==> config.mk <==
export PLATFORM = asap7
export DESIGN_NAME = mc_control
export DESIGN_NICKNAME = d
export VERILOG_FILES = /design/src/rtl/mc_control.sv
export SDC_FILE = /design/constraint.sdc
export NUM_CORES = 1
export LEC_CHECK = 0
export BUFFER_PORTS_ARGS = -buffer_cell BUFx2_ASAP7_75t_R
export CAP_MARGIN = 5
export CORE_UTILIZATION = 50
export CORNER = BC
export CTS_CLUSTER_SIZE = 20
export DETAILED_ROUTE_END_ITERATION = 10
export GPL_TIMING_DRIVEN = 1
export PLACE_DENSITY = 0.88
export SYNTH_ARGS = -nofsm -noshare
export SYNTH_HDL_FRONTEND = slang
export SYNTH_SLANG_ARGS = --single-unit
==> constraint.sdc <==
# times in ps, capacitances in fF
create_clock -name clock -period 180 [get_ports clock]
set_input_delay 36 -clock clock [delete_from_list [all_inputs] [get_ports clock]]
set_output_delay 36 -clock clock [all_outputs]
set_load 0.5 [all_outputs]
==> src/rtl/mc_control.sv <==
// mc_control -- multicycle CPU control unit.
//
// Sequences the datapath through fetch, decode, execute and write-back for
// each instruction. It adds a bounded memory-wait watchdog, an optional trap
// on undefined opcodes, and a counter of retired instructions.
//
// Ports
//   clock, reset        system clock; synchronous active-high reset
//   N, Z                ALU negative / zero flags
//   instr[3:0]          opcode field of IR
//   mem_ready           memory completes the current read/write this cycle
//   PCwrite .. Stop     1-bit datapath controls
//   ALU2[2:0]           ALU operand-2 select
//   ALUop[2:0]          ALU operation
//   fault               sticky: illegal opcode or memory timeout
//   retired[CNT_W-1:0]  completed-instruction count (wraps)
module mc_control #(
  parameter int MEM_TIMEOUT  = 16,
  parameter int CNT_W        = 16,
  parameter int TRAP_ILLEGAL = 1
) (
  input  logic             clock,
  input  logic             reset,
  input  logic             N,
  input  logic             Z,
  input  logic [3:0]       instr,
  input  logic             mem_ready,
  output logic             PCwrite,
  output logic             MemRead,
  output logic             MemWrite,
  output logic             IRload,
  output logic             R1Sel,
  output logic             MDRload,
  output logic             R1R2Load,
  output logic             ALU1,
  output logic             ALUOutWrite,
  output logic             RFWrite,
  output logic             RegIn,
  output logic             FlagWrite,
  output logic             Stop,
  output logic [2:0]       ALU2,
  output logic [2:0]       ALUop,
  output logic             fault,
  output logic [CNT_W-1:0] retired
);

  // The wait counter only has to reach MEM_TIMEOUT-1.
  localparam int WAIT_W = (MEM_TIMEOUT > 1) ? $clog2(MEM_TIMEOUT) : 1;
  localparam logic [WAIT_W-1:0] WAIT_LAST =
    (MEM_TIMEOUT > 0) ? WAIT_W'(MEM_TIMEOUT - 1) : '0;

  typedef enum logic [4:0] {
    ST_RST, ST_FETCH, ST_DECODE, ST_ASN, ST_SHIFT, ST_WB,
    ST_ORI1, ST_ORI2, ST_ORI3, ST_LOAD, ST_LOAD_WB, ST_STORE,
    ST_BPZ, ST_BZ, ST_BNZ, ST_STOP, ST_FAULT
  } state_t;

  state_t             r_state;
  state_t             w_next;
  logic [WAIT_W-1:0]  r_wait;
  logic [CNT_W-1:0]   r_retired;
  logic               w_wait_inc;
  logic               w_timeout;
  logic               w_retire;

  // A memory access is waiting whenever a memory state sees mem_ready low.
  // Any other cycle clears the counter, so each access starts from zero.
  always_comb begin
    w_wait_inc = 1'b0;
    if ((r_state == ST_FETCH) || (r_state == ST_LOAD) || (r_state == ST_STORE))
      w_wait_inc = !mem_ready;
  end

  // A ready access is not a timeout, so a late ready still completes the
  // access normally.
  assign w_timeout = (MEM_TIMEOUT > 0) && w_wait_inc && (r_wait == WAIT_LAST);

  always_ff @(posedge clock) begin
    if (reset) begin
      r_state   <= ST_RST;
      r_wait    <= '0;
      r_retired <= '0;
    end else begin
      r_state <= w_next;
      r_wait  <= w_wait_inc ? (r_wait + WAIT_W'(1)) : '0;
      if (w_retire)
        r_retired <= r_retired + CNT_W'(1);
    end
  end

  assign retired = r_retired;

  always_comb begin
    w_next      = r_state;
    w_retire    = 1'b0;
    PCwrite     = 1'b0;
    MemRead     = 1'b0;
    MemWrite    = 1'b0;
    IRload      = 1'b0;
    R1Sel       = 1'b0;
    MDRload     = 1'b0;
    R1R2Load    = 1'b0;
    ALU1        = 1'b0;
    ALUOutWrite = 1'b0;
    RFWrite     = 1'b0;
    RegIn       = 1'b0;
    FlagWrite   = 1'b0;
    Stop        = 1'b0;
    ALU2        = 3'b000;
    ALUop       = 3'b000;
    fault       = 1'b0;

    case (r_state)
      ST_RST: w_next = ST_FETCH;

      ST_FETCH: begin
        MemRead = 1'b1;
        ALU2    = 3'b001;
        if (mem_ready) begin
          PCwrite = 1'b1;
          IRload  = 1'b1;
          w_next  = ST_DECODE;
        end else if (w_timeout) begin
          w_next = ST_FAULT;
        end
      end

      ST_DECODE: begin
        R1R2Load = 1'b1;
        case (instr)
          4'd4, 4'd6, 4'd8: w_next = ST_ASN;
          4'd3, 4'd11:      w_next = ST_SHIFT;
          4'd7, 4'd15:      w_next = ST_ORI1;
          4'd0:             w_next = ST_LOAD;
          4'd2:             w_next = ST_STORE;
          4'd13:            w_next = ST_BPZ;
          4'd5:             w_next = ST_BZ;
          4'd9:             w_next = ST_BNZ;
          4'd1:             w_next = ST_STOP;
          4'd10: begin
            w_next   = ST_FETCH;
            w_retire = 1'b1;
          end
          default: begin
            // Undefined opcodes (12, 14) either trap or behave as nop.
            if (TRAP_ILLEGAL != 0) begin
              w_next = ST_FAULT;
            end else begin
              w_next   = ST_FETCH;
              w_retire = 1'b1;
            end
          end
        endcase
      end

      ST_ASN: begin
        ALU1        = 1'b1;
        ALUOutWrite = 1'b1;
        FlagWrite   = 1'b1;
        case (instr)
          4'd6:    ALUop = 3'b001;
          4'd8:    ALUop = 3'b011;
          default: ALUop = 3'b000;
        endcase
        w_next = ST_WB;
      end

      ST_SHIFT: begin
        ALU1        = 1'b1;
        ALU2        = 3'b100;
        ALUop       = 3'b100;
        ALUOutWrite = 1'b1;
        FlagWrite   = 1'b1;
        w_next      = ST_WB;
      end

      ST_WB: begin
        RFWrite  = 1'b1;
        w_retire = 1'b1;
        w_next   = ST_FETCH;
      end

      ST_ORI1: begin
        R1Sel    = 1'b1;
        R1R2Load = 1'b1;
        w_next   = ST_ORI2;
      end

      ST_ORI2: begin
        ALU1        = 1'b1;
        ALU2        = 3'b011;
        ALUop       = 3'b010;
        ALUOutWrite = 1'b1;
        FlagWrite   = 1'b1;
        w_next      = ST_ORI3;
      end

      ST_ORI3: begin
        R1Sel    = 1'b1;
        RFWrite  = 1'b1;
        w_retire = 1'b1;
        w_next   = ST_FETCH;
      end

      ST_LOAD: begin
        MemRead = 1'b1;
        if (mem_ready) begin
          MDRload = 1'b1;
          w_next  = ST_LOAD_WB;
        end else if (w_timeout) begin
          w_next = ST_FAULT;
        end
      end

      ST_LOAD_WB: begin
        ALUOutWrite = 1'b1;
        RFWrite     = 1'b1;
        RegIn       = 1'b1;
        w_retire    = 1'b1;
        w_next      = ST_FETCH;
      end

      ST_STORE: begin
        MemWrite = 1'b1;
        if (mem_ready) begin
          w_retire = 1'b1;
          w_next   = ST_FETCH;
        end else if (w_timeout) begin
          w_next = ST_FAULT;
        end
      end

      ST_BPZ: begin
        ALU2     = 3'b010;
        PCwrite  = ~N;
        w_retire = 1'b1;
        w_next   = ST_FETCH;
      end

      ST_BZ: begin
        ALU2     = 3'b010;
        PCwrite  = Z;
        w_retire = 1'b1;
        w_next   = ST_FETCH;
      end

      ST_BNZ: begin
        ALU2     = 3'b010;
        PCwrite  = ~Z;
        w_retire = 1'b1;
        w_next   = ST_FETCH;
      end

      ST_STOP: Stop = 1'b1;

      ST_FAULT: begin
        Stop  = 1'b1;
        fault = 1'b1;
      end

      default: w_next = ST_RST;
    endcase
  end

endmodule

==> results of run 1 <==
state kept, by name, summed over array words and instances (netlist names):
name     count
r_wait       4
retired     16
r_state      5
repair_timing:
action,in CTS,in global routing
setup buffers,15,11
endpoints found under the setup margin,36,41
gates resized for setup,26,24
cloned,3,0
pin swaps,17,10
hold buffers,0,0
report_power, final:
| part | total (mW) | internal (mW) | switching [mW] |
|---|---|---|---|
| combinational | 0.253 | 0.146 | 0.107 |
| sequential | 0.226 | 0.218 | 0.00742 |
| clock | 0.128 | 0.0607 | 0.0673 |
kinds of logic (layout without fill, tap and decap cells):
kind of cell,after synthesis,after routing,share of synthesized area
compound gates,44,44,0.187
xor+xnor,10,10,0.0630
buf+inv,44,144,0.0931
simple gates,97,99,0.373
flops,25,25,0.284
metrics by stage:
stage | hold WS (ps) | utilization | total power [mW]
final | 14.1 | 0.765 | 0.606
after detailed placement | 45.1 | 0.659 | 0.412
after CTS | 15.5 | 0.721 | 0.563
after global placement | 44.8 | 0.659 | 0.410
after global routing | 13.3 | 0.765 | 0.617
after floorplan | 43.9 | - | 0.359
synthesized netlist by cell type, types with 2 or more instances:
cell	n	area, um2
XOR2x2	2	0.321
OAI21x1	6	0.700
INVx1	28	1.22
NOR2x1	9	0.787
OA21x2	13	1.33
AO21x1	10	0.875
OR3x1	12	1.05
AND5x2	2	0.583
AO32x1	2	0.233
BUFx2	14	1.02
AND3x1	18	1.57
OR2x2	4	0.350
NAND2x1	6	0.525
AND4x1	8	0.816
OA211x2	10	1.17
AND2x2	24	2.10
AND5x1	2	0.233
DFFHQNx1	25	7.29
OR4x1	4	0.408
NOR3x1	4	0.642
XNOR2x2	7	1.12
cell usage in the layout, fill, tap and decap left out, types with 4 or more instances in the layout:
master / Yosys / layout
AND3x4: 0 / 5
XNOR2x2: 7 / 7
AND2x2: 24 / 20
OR2x2: 4 / 4
NOR2x1: 9 / 9
OR4x1: 4 / 4
AND5x2: 2 / 4
BUFx2: 14 / 33
DFFHQNx1: 25 / 23
NOR3x1: 4 / 4
INVx1: 28 / 26
NAND2x1: 6 / 6
AO21x1: 10 / 9
OA21x2: 13 / 13
AND3x1: 18 / 12
BUFx3: 0 / 64
AND4x1: 8 / 8
OR3x1: 12 / 12
AND2x4: 0 / 4
OA211x2: 10 / 10
BUFx6f: 0 / 15
OAI21x1: 6 / 6
worst register-to-register path, stage by stage, from the launching register on:
cell and delay, ps:
DFFHQNx2 55, BUFx6f 17, BUFx6f 11, AND5x2 33, AND5x2 31, OA211x2 28, AO21x1 17, AND3x2 22
layout make-up:
cell class                 count  area, um2
tap                           52       1.52
sequential                    25       7.32
clock buffer                   4      0.452
fill                         203       11.8
timing repair buffer         110       10.1
inverter                      30       1.41
multi-input combinational    153       17.5
worst paths after layout:
path / endpoint / slack (ps) / depth (start not counted)
setup / recovery: ALUOutWrite / -54 / 7
hold / removal: retired[4]$_SDFFE_PP0P_ / 14 / 2
setup reg to reg: retired[14]$_SDFFE_PP0P_ / -41 / 7
hold reg to reg: r_wait[2]$_SDFF_PP0_ / 46 / 2
routing by layer:
metal / up-vias / wire, um
M1: 959 / -
M2: 1370 / 257
M3: 219 / 422
M4: 31 / 85
M5: 0 / 19
M6: 0 / 0
M7: - / 0
==> summary.txt, run 1 <==
SETUP PATH
---------------------------------------------------------------------------------
Crit path cell chain                                                 BUFx3 > BUFx6f > AND3x1 > AO21x1 > AND2x2 > OR2x2 > BUFx3
Worst-path cell with the longest stage delay                             DFFHQNx1
CP max FO                                                                       4
Number of buffer and inverter stages on the critical path                       3
Critical register-to-register path startpoint                        r_state[2]$_SDFFE_PP0N_
Crit path capture type                                                output port
Critical Path Most Common Cell                                              BUFx3
Arrival time of data at the critical path endpoint                         198 ps
CP required                                                                144 ps
Timing startpoint of the critical path                               r_state[1]$_SDFFE_PP0N_
Top cell family by delay on the critical path                        simple AND/OR/NAND/NOR gates
Critical path launch point type                                              flop
Largest stage delay on the critical path                                    50 ps
Worst setup path class                                                 reg -> out

PWR
---------------------------------------------------------------------------------
Leakage power summed over all cells                                       30.9 nW
Power density over the cells                                         15800 nW/um2
Worst supply voltage drop on vdd                                          4.92 mV

CLOCK NETWORK
---------------------------------------------------------------------------------
Cell chosen for the clock root                                              BUFx2
CTS Buffer Depth                                                                2
H-tree depth                                                                    1
Source-to-sink clock delay at the later pin of the worst-skew pair          38 ps
CTS tree                                                                     done
Number of buffers created by CTS                                                3
# clock sinks                                                                  25
Clk pin slew, worst setup/hold paths                                        33 ps

STATUS
---------------------------------------------------------------------------------
Violated checks                                                      setup timing
Result of the run                                                    finished with violations

FINISH
---------------------------------------------------------------------------------
NumNets Final                                                                 332
Antenna diode count                                                             0
Area Growth Syn to Fin                                                      49.0%
Summed area of non-filler cells in the final layout                      38.3 um2
Proportion of layout cells with a drive suffix above 1                      0.609
Number of standard cells in the layout, taps in and fillers out               374

GRT
---------------------------------------------------------------------------------
Overflow after GRT                                                              0
M3 usage                                                                    0.213
Aggregate global-route resource usage                                      0.0961
Global route hottest layer                                                     M3
Pin count of the biggest net entering global routing                           15
Routing usage on M4                                                        0.0268
Vias in the first global route                                               2283
M2 track demand over resource in global routing                             0.201
First-pass GRT wire length                                                1080 um

PLACED DESIGN
---------------------------------------------------------------------------------
Final weighted congestion in routability-driven placement                   0.520
Worst-case setup slack after placement                                   -13.7 ps
Post-placement cell count                                                     341
Post-DP HPWL                                                               438 um
Cell area after placement                                                33.0 um2
Count of buffers from port buffering                                           44

LOGIC SYNTHESIS
---------------------------------------------------------------------------------
Count of synthesis-stage warnings from yosys                                    1
Top FF cell, synth                                                       DFFHQNx1
Cell area after synthesis                                                25.7 um2
Share of flip-flops with an asynchronous set or reset                           0
Net count of the mapped netlist                                               229
Syn_area_per_cell                                                       0.117 um2
Sequential cell area fraction in the yosys report                           0.284
Library cells used by synthesis                                                31
Flip-flop and latch count after synthesis                                      25
Post-synthesis cell count                                                     220

WORST HOLD PATH
---------------------------------------------------------------------------------
Class of the most critical hold timing path                             in -> reg
Start point of the worst hold path                                          reset

ROUTING
---------------------------------------------------------------------------------
Post-route DRC                                                                  0
Count of TritonRoute iterations in the first routing pass                       4
Initial detailed-routing violation count                                       67
DR vias/cell                                                                 6.90
Average detailed-routed wire length per instance                          2.10 um
Antenna-violating nets left                                                     0
Via count                                                                    2579
Total detailed-routing wirelength                                          784 um

TIMING
---------------------------------------------------------------------------------
Fmax                                                                     4.28 GHz
# setup viols final                                                            41
Relative max-transition margin                                              0.884
Final setup margin                                                       -53.9 ps
Slew Limit Fails                                                                0
Final Critical Period                                                      234 ps
Worst-case clock skew                                                     4.15 ps
RSZ-0062 raised after global routing                                         true
Period Utilization, post-route                                               1.30
Total negative slack                                                     -1377 ps
Least-Margin Pin Slew                                                     37.0 ps
Final number of hold-violating endpoints                                        0

FLOORPLAN
---------------------------------------------------------------------------------
Die outline area                                                         84.0 um2
Placeable core region                                                    50.0 um2
Die span in x                                                             9.17 um
Initial core utilization                                                    0.513
Die height                                                                9.17 um
Count of pins on the block boundary                                            45
Number of placement rows                                                       26

JOB
---------------------------------------------------------------------------------
# Max-Cap Violations                                                            0

Note: power is estimated with default switching activity, not from simulation.
==> run 2: changes to the inputs <==
ABC_AREA = 1   (was unset)
CORE_UTILIZATION = 51   (was 50)
PLACE_DENSITY = 0.89   (was 0.88)
==> summary.txt, run 2 <==
STATUS
---------------------------------------------------------------------------------
Result of the run                                                    finished with violations
Violated checks                                                      setup timing

LOGIC SYNTHESIS
---------------------------------------------------------------------------------
Count of synthesis-stage warnings from yosys                                    1
Sequential cell area fraction in the yosys report                           0.253
Share of flip-flops with an asynchronous set or reset                           0
Cell area after synthesis                                                28.8 um2
Most instantiated cells after synthesis                              INVx1, NOR2x1, NAND2x1, DFFHQNx1, AOI21x1
Net count of the mapped netlist                                               257
Post-synthesis cell count                                                     248
Library cells used by synthesis                                                33
Leading cell types by total area after synthesis                     DFFHQNx1, AOI21x1, NOR2x1
Flip-flop and latch count after synthesis                                      25
Top FF cell, synth                                                       DFFHQNx1
Most common cell in the netlist                                             INVx1
Cell type with the highest aggregate area in the netlist                 DFFHQNx1
Proportion of netlist area held by the largest area contributor             0.253
Syn_area_per_cell                                                       0.116 um2

PLACED DESIGN
---------------------------------------------------------------------------------
Final weighted congestion in routability-driven placement                   0.541
Count of buffers from port buffering                                           44
Post-placement cell count                                                     392
Post-DP HPWL                                                               498 um

TIMING
---------------------------------------------------------------------------------
# setup viols final                                                            45
Relative max-transition margin                                              0.862
Slew Limit Fails                                                                0
RSZ-0062 raised after global routing                                         true
Final number of hold-violating endpoints                                        0
Fmax                                                                     4.18 GHz
Fin Hold WS                                                               13.5 ps
Period Utilization, post-route                                               1.33
Final Critical Period                                                      239 ps
Worst-case clock skew                                                     4.05 ps
Total negative slack                                                     -1891 ps
Least-Margin Pin Slew                                                     44.0 ps
Final setup margin                                                       -59.5 ps

SETUP PATH
---------------------------------------------------------------------------------
Timing startpoint of the critical path                               r_state[4]$_SDFFE_PP0N_
Crit path cell chain                                                 NAND2x2 > BUFx3 > NOR2x2 > BUFx3 > AND2x4 > AO221x1 > BUFx3
Critical register-to-register path startpoint                        r_state[4]$_SDFFE_PP0N_
CP required                                                                144 ps
Critical path launch point type                                              flop
CP max FO                                                                       4
Worst setup path class                                                 reg -> out
Worst-path cell with the longest stage delay                             DFFHQNx2
Top cell family by delay on the critical path                          flip-flops
Number of buffer and inverter stages on the critical path                       3
Largest stage delay on the critical path                                    59 ps
Critical Path Most Common Cell                                              BUFx3
Crit path capture type                                                output port
Arrival time of data at the critical path endpoint                         203 ps

FINISH
---------------------------------------------------------------------------------
Count of filler cells inserted in the layout                                  193
NumNets Final                                                                 388
Area taken by flip-flops and latches                                     7.35 um2
Number of standard cells in the layout, taps in and fillers out               432
Antenna diode count                                                             0
Commonest non-fill, non-tap cells in the layout                      BUFx3, BUFx6f, INVx1
Area Growth Syn to Fin                                                      55.0%
Number of flip-flops under the largest register name                           16
Most common cell after layout, fill and taps aside                          BUFx3
Combined area of the multi-input logic cells                             19.9 um2
Proportion of layout cells with a drive suffix above 1                      0.579

ROUTING
---------------------------------------------------------------------------------
Routed length on M2                                                        265 um
Count of TritonRoute iterations in the first routing pass                       4
DR vias/cell                                                                 6.41
Total detailed-routing wirelength                                          870 um
Via count                                                                    2769
Initial detailed-routing violation count                                       37
Post-route DRC                                                                  0
WL M3                                                                      471 um
Routed wire length on M4                                                    91 um
Antenna-violating nets left                                                     0
Average detailed-routed wire length per instance                          2.01 um

JOB
---------------------------------------------------------------------------------
# Max-Cap Violations                                                            0

PWR
---------------------------------------------------------------------------------
Power density over the cells                                         17100 nW/um2
Worst supply voltage drop on vdd                                          5.28 mV
Leakage power summed over all cells                                       36.3 nW

GRT
---------------------------------------------------------------------------------
First-pass GRT wire length                                                1250 um
Aggregate global-route resource usage                                       0.112
Vias in the first global route                                               2654
Pin count of the biggest net entering global routing                           14
Overflow after GRT                                                              0

CLOCK NETWORK
---------------------------------------------------------------------------------
H-tree depth                                                                    1
Number of buffers created by CTS                                                3
Clk pin slew, worst setup/hold paths                                        34 ps
# clock sinks                                                                  25
Source-to-sink clock delay at the later pin of the worst-skew pair          39 ps
Cell chosen for the clock root                                              BUFx2
CTS tree                                                                     done
CTS Buffer Depth                                                                2

FLOORPLAN
---------------------------------------------------------------------------------
Count of pins on the block boundary                                            45
Die height                                                                9.52 um
Number of placement rows                                                       27
Die span in x                                                             9.52 um
Initial core utilization                                                    0.530
Die outline area                                                         90.6 um2
Placeable core region                                                    54.3 um2

WORST HOLD PATH
---------------------------------------------------------------------------------
Start point of the worst hold path                                          reset
Class of the most critical hold timing path                             in -> reg

run 2: timing repair:
item,CTS,global route
hold buffers,0,0
cloned,1,0
resized for setup,72,23
setup buffers,29,12
endpoints found under the setup margin,44,44
pin swaps,34,18
run 2: path summary, 6_finish.rpt:
kind / end / slack, ps / depth (start not counted)
worst max register to register: retired[10]$_SDFFE_PP0P_ / -53 / 13
worst max-delay path: PCwrite / -59 / 7
worst min-delay path: r_state[4]$_SDFFE_PP0N_ / 13 / 2
worst min register to register: r_wait[2]$_SDFF_PP0_ / 47 / 2
run 2: logic make-up (layout without fill, tap and decap cells):
kind of cell,after synthesis,after routing,share of synthesized area
buf+inv,51,181,0.102
xor+xnor,3,3,0.0167
flops,25,25,0.253
compound gates,57,57,0.224
simple gates,112,112,0.404
run 2: per-stage QoR:
step | util | area (um2) | total power [mW] | setup slack (ps)
after floorplan | - | 28.9 | 0.421 | -19.8
after global placement | 0.696 | 37.8 | 0.524 | -19.2
after detailed placement | 0.696 | 37.8 | 0.529 | -23.5
after CTS | 0.794 | 43.1 | 0.723 | -53.8
after global routing | 0.822 | 44.7 | 0.777 | -63.3
final | 0.822 | 44.7 | 0.762 | -59.5
run 2: per-layer routing:
metal	GRT usage	part of all wire	vias up
M6	0	0	0
M2	0.208	0.30	1472
M3	0.258	0.54	210
M7	0	0	-
M4	0.0289	0.10	48
M1	-	-	1039
M5	0.0417	0.048	0
run 2: worst register-to-register path, delay by kind of cell (launching register included):
kind,cells,stage delay (ps)
simple gates,5,55
compound gates,2,21
flops,1,58
buf+inv,6,91
run 2: where the power goes:
group	switching (mW)	total [mW]	internal, mW	leakage [nW]
sequential	0.0105	0.234	0.223	4.29
clock	0.0687	0.0987	0.0300	0.174
combinational	0.199	0.430	0.231	31.9
run 2: layout make-up:
class                           instances  area share
Tap cell                               54      0.0353
Clock buffer                            4     0.00653
Multi-Input combinational cell        172       0.446
Timing Repair Buffer                  133       0.296
Inverter                               44      0.0513
Sequential cell                        25       0.165
==> run 3: changes to the inputs <==
--- a/config.mk
+++ b/config.mk
@@ -11,8 +11,8 @@
 export CORE_UTILIZATION = 51
 export CORNER = BC
-export CTS_CLUSTER_SIZE = 20
 export DETAILED_ROUTE_END_ITERATION = 10
 export GPL_TIMING_DRIVEN = 1
 export PLACE_DENSITY = 0.89
+export SETUP_SLACK_MARGIN = 50.0
 export SYNTH_ARGS = -nofsm -noshare
 export SYNTH_HDL_FRONTEND = slang
==> constraint.sdc (replaced) <==
# times in ps, capacitances in fF
create_clock -name clock -period 180 [get_ports clock]
set_input_delay 9 -clock clock [delete_from_list [all_inputs] [get_ports clock]]
set_output_delay 9 -clock clock [all_outputs]
set_load 0.5 [all_outputs]
==> summary.txt, run 3 (synthesis gave the netlist of run 2 again) <==
CLOCK NETWORK
---------------------------------------------------------------------------------
# clock sinks                                                                  25
Clk pin slew, worst setup/hold paths                                        38 ps
CTS tree                                                                     done
CTS Buffer Depth                                                                2
Cell chosen for the clock root                                              BUFx2
Number of buffers created by CTS                                                3
Source-to-sink clock delay at the later pin of the worst-skew pair          41 ps
H-tree depth                                                                    1

TIMING
---------------------------------------------------------------------------------
Least-Margin Pin Slew                                                     68.9 ps
Fmax                                                                     4.52 GHz
Period Utilization, post-route                                               1.23
Slew Limit Fails                                                                0
RSZ-0062 raised after global routing                                         true
Worst-case clock skew                                                     4.87 ps
Relative max-transition margin                                              0.785
# setup viols final                                                            45
Final setup margin                                                       -41.1 ps
Final number of hold-violating endpoints                                        0
Final Critical Period                                                      221 ps

FLOORPLAN
---------------------------------------------------------------------------------
Count of pins on the block boundary                                            45
Number of placement rows                                                       27
Placeable core region                                                    54.3 um2
Die outline area                                                         90.6 um2
Die height                                                                9.52 um
Die span in x                                                             9.52 um
Initial core utilization                                                    0.530

ROUTING
---------------------------------------------------------------------------------
Antenna-violating nets left                                                     0
Post-route DRC                                                                  0
Via count                                                                    2726
Average detailed-routed wire length per instance                          1.95 um
Initial detailed-routing violation count                                       30
Count of TritonRoute iterations in the first routing pass                       3
Total detailed-routing wirelength                                          823 um
DR vias/cell                                                                 6.48

FINISH
---------------------------------------------------------------------------------
Number of flip-flops under the largest register name                           16
Proportion of layout cells with a drive suffix above 1                      0.591
Commonest non-fill, non-tap cells in the layout                      BUFx3, BUFx2, NOR2x1
NumNets Final                                                                 377
Summed area of non-filler cells in the final layout                      43.0 um2
Count of filler cells inserted in the layout                                  232
Util after Layout                                                           0.792
Most common cell after layout, fill and taps aside                          BUFx3
Area Growth Syn to Fin                                                      49.3%
Antenna diode count                                                             0

SETUP PATH
---------------------------------------------------------------------------------
Reg2Reg Capture Point                                                retired[13]$_SDFFE_PP0P_
CP max FO                                                                       3
Critical register-to-register path startpoint                        r_state[4]$_SDFFE_PP0N_
R2R depth                                                                      11
Arrival time of data at the critical path endpoint                         212 ps
Worst setup path class                                                 reg -> out
R2r setup slk                                                              -36 ps
CP required                                                                171 ps
Critical path launch point type                                              flop
Crit path capture type                                                output port

PLACED DESIGN
---------------------------------------------------------------------------------
Final weighted congestion in routability-driven placement                   0.523
Post-DP HPWL                                                               503 um
Count of buffers from port buffering                                           44
Cell area after placement                                                36.8 um2

STATUS
---------------------------------------------------------------------------------
Result of the run                                                    finished with violations
Violated checks                                                      setup timing

GRT
---------------------------------------------------------------------------------
Aggregate global-route resource usage                                       0.112
First-pass GRT wire length                                                1260 um
Overflow after GRT                                                              0
Vias in the first global route                                               2628
Pin count of the biggest net entering global routing                           17

PWR
---------------------------------------------------------------------------------
Comb power frac                                                             0.535
Power density over the cells                                         17000 nW/um2
Switching power share of the total                                          0.380
Int Pwr                                                                    454 uW
Sequential power share                                                      0.320
Overall power consumption                                                  733 uW
Leakage power summed over all cells                                       34.8 nW
Clock share of power                                                        0.145
Worst supply voltage drop on vdd                                          5.33 mV
Net switching power figure                                                 279 uW

WORST HOLD PATH
---------------------------------------------------------------------------------
Class of the most critical hold timing path                             in -> reg
Hold Path Stages                                                                4
Start point of the worst hold path                                       instr[0]
Worst-case hold path end point                                       r_state[2]$_SDFFE_PP0N_

JOB
---------------------------------------------------------------------------------
# Max-Cap Violations                                                            0

-- run 3: changes by cell type in the layout (fill, tap and decap cells not counted), sizes merged --
cell / delta
INV: +1
BUF: -12
-- run 3: power groups by stage --
stage / logic, mW / clock network [mW] / registers [mW]
after floorplan: 0.179 / 0 / 0.245
after global placement: 0.276 / 0 / 0.244
after detailed placement: 0.279 / 0 / 0.244
after CTS: 0.360 / 0.105 / 0.234
after global routing: 0.402 / 0.111 / 0.235
final: 0.392 / 0.107 / 0.234
-- run 3: cell type report --
class	instances	area, um2	area share
multi-input cells	172	19.9	0.462
inverters	44	2.38	0.0552
clock buffers	3	0.219	0.00508
repair buffers	122	11.5	0.268
flip-flops and latches	25	7.35	0.171
well taps	54	1.57	0.0366
clock inverters	1	0.117	0.00271
-- run 3: timing repair --
action,4_1_cts,5_1_grt
hold endpoints to repair,4,0
hold buffers,2,0
setup buffers,28,7
resized for setup,62,13
setup endpoints to repair,49,54
pin swaps,25,10
-- run 3: how the worst max path moves through the flow --
| stage | slack, ps | from | cells after the start | endpoint |
|---|---|---|---|---|
| floorplan | -20 | r_state[4]$_SDFFE_PP0N_ | 9 | retired[13]$_SDFFE_PP0P_ |
| global placement | -12 | r_state[0]$_SDFFE_PP0N_ | 9 | retired[4]$_SDFFE_PP0P_ |
| detailed placement | -16 | r_state[0]$_SDFFE_PP0N_ | 9 | retired[1]$_SDFFE_PP0P_ |
| CTS | -32 | r_state[4]$_SDFFE_PP0N_ | 9 | ALUOutWrite |
| global route | -44 | r_state[4]$_SDFFE_PP0N_ | 8 | R1Sel |
| finish | -41 | r_state[4]$_SDFFE_PP0N_ | 9 | ALUOutWrite |
-- run 3: metal layers --
metal | part of all wire | track usage | routed length [um] | vias to the layer above
M2 | 0.30 | 0.218 | 250 | 1436
M1 | - | - | - | 1017
M3 | 0.54 | 0.255 | 443 | 230
M6 | 0 | 0 | 0 | 0
M5 | 0.052 | 0.0365 | 43 | 0
M4 | 0.10 | 0.0266 | 86 | 43
M7 | 0 | 0 | 0 | -
-- run 3: through the flow --
step,TNS [ps],hold slack [ps],worst slack [ps],instances
after floorplan,-241,23.5,-19.5,248
after global placement,-142,41.8,-11.9,380
after detailed placement,-225,42.7,-15.7,380
after CTS,-863,4.02,-31.9,414
after global routing,-1348,3.66,-43.8,421
final,-1165,5.14,-41.1,421
-- run 3: critical path, stage by stage, from the launching register on --
cell      delay (ps)
DFFHQNx2          52
BUFx6f            17
NAND2x2           12
BUFx6f            15
NOR2x2             9
AND2x4            17
NOR2x2             9
NAND2x2            7
AO21x1            16
BUFx3             12
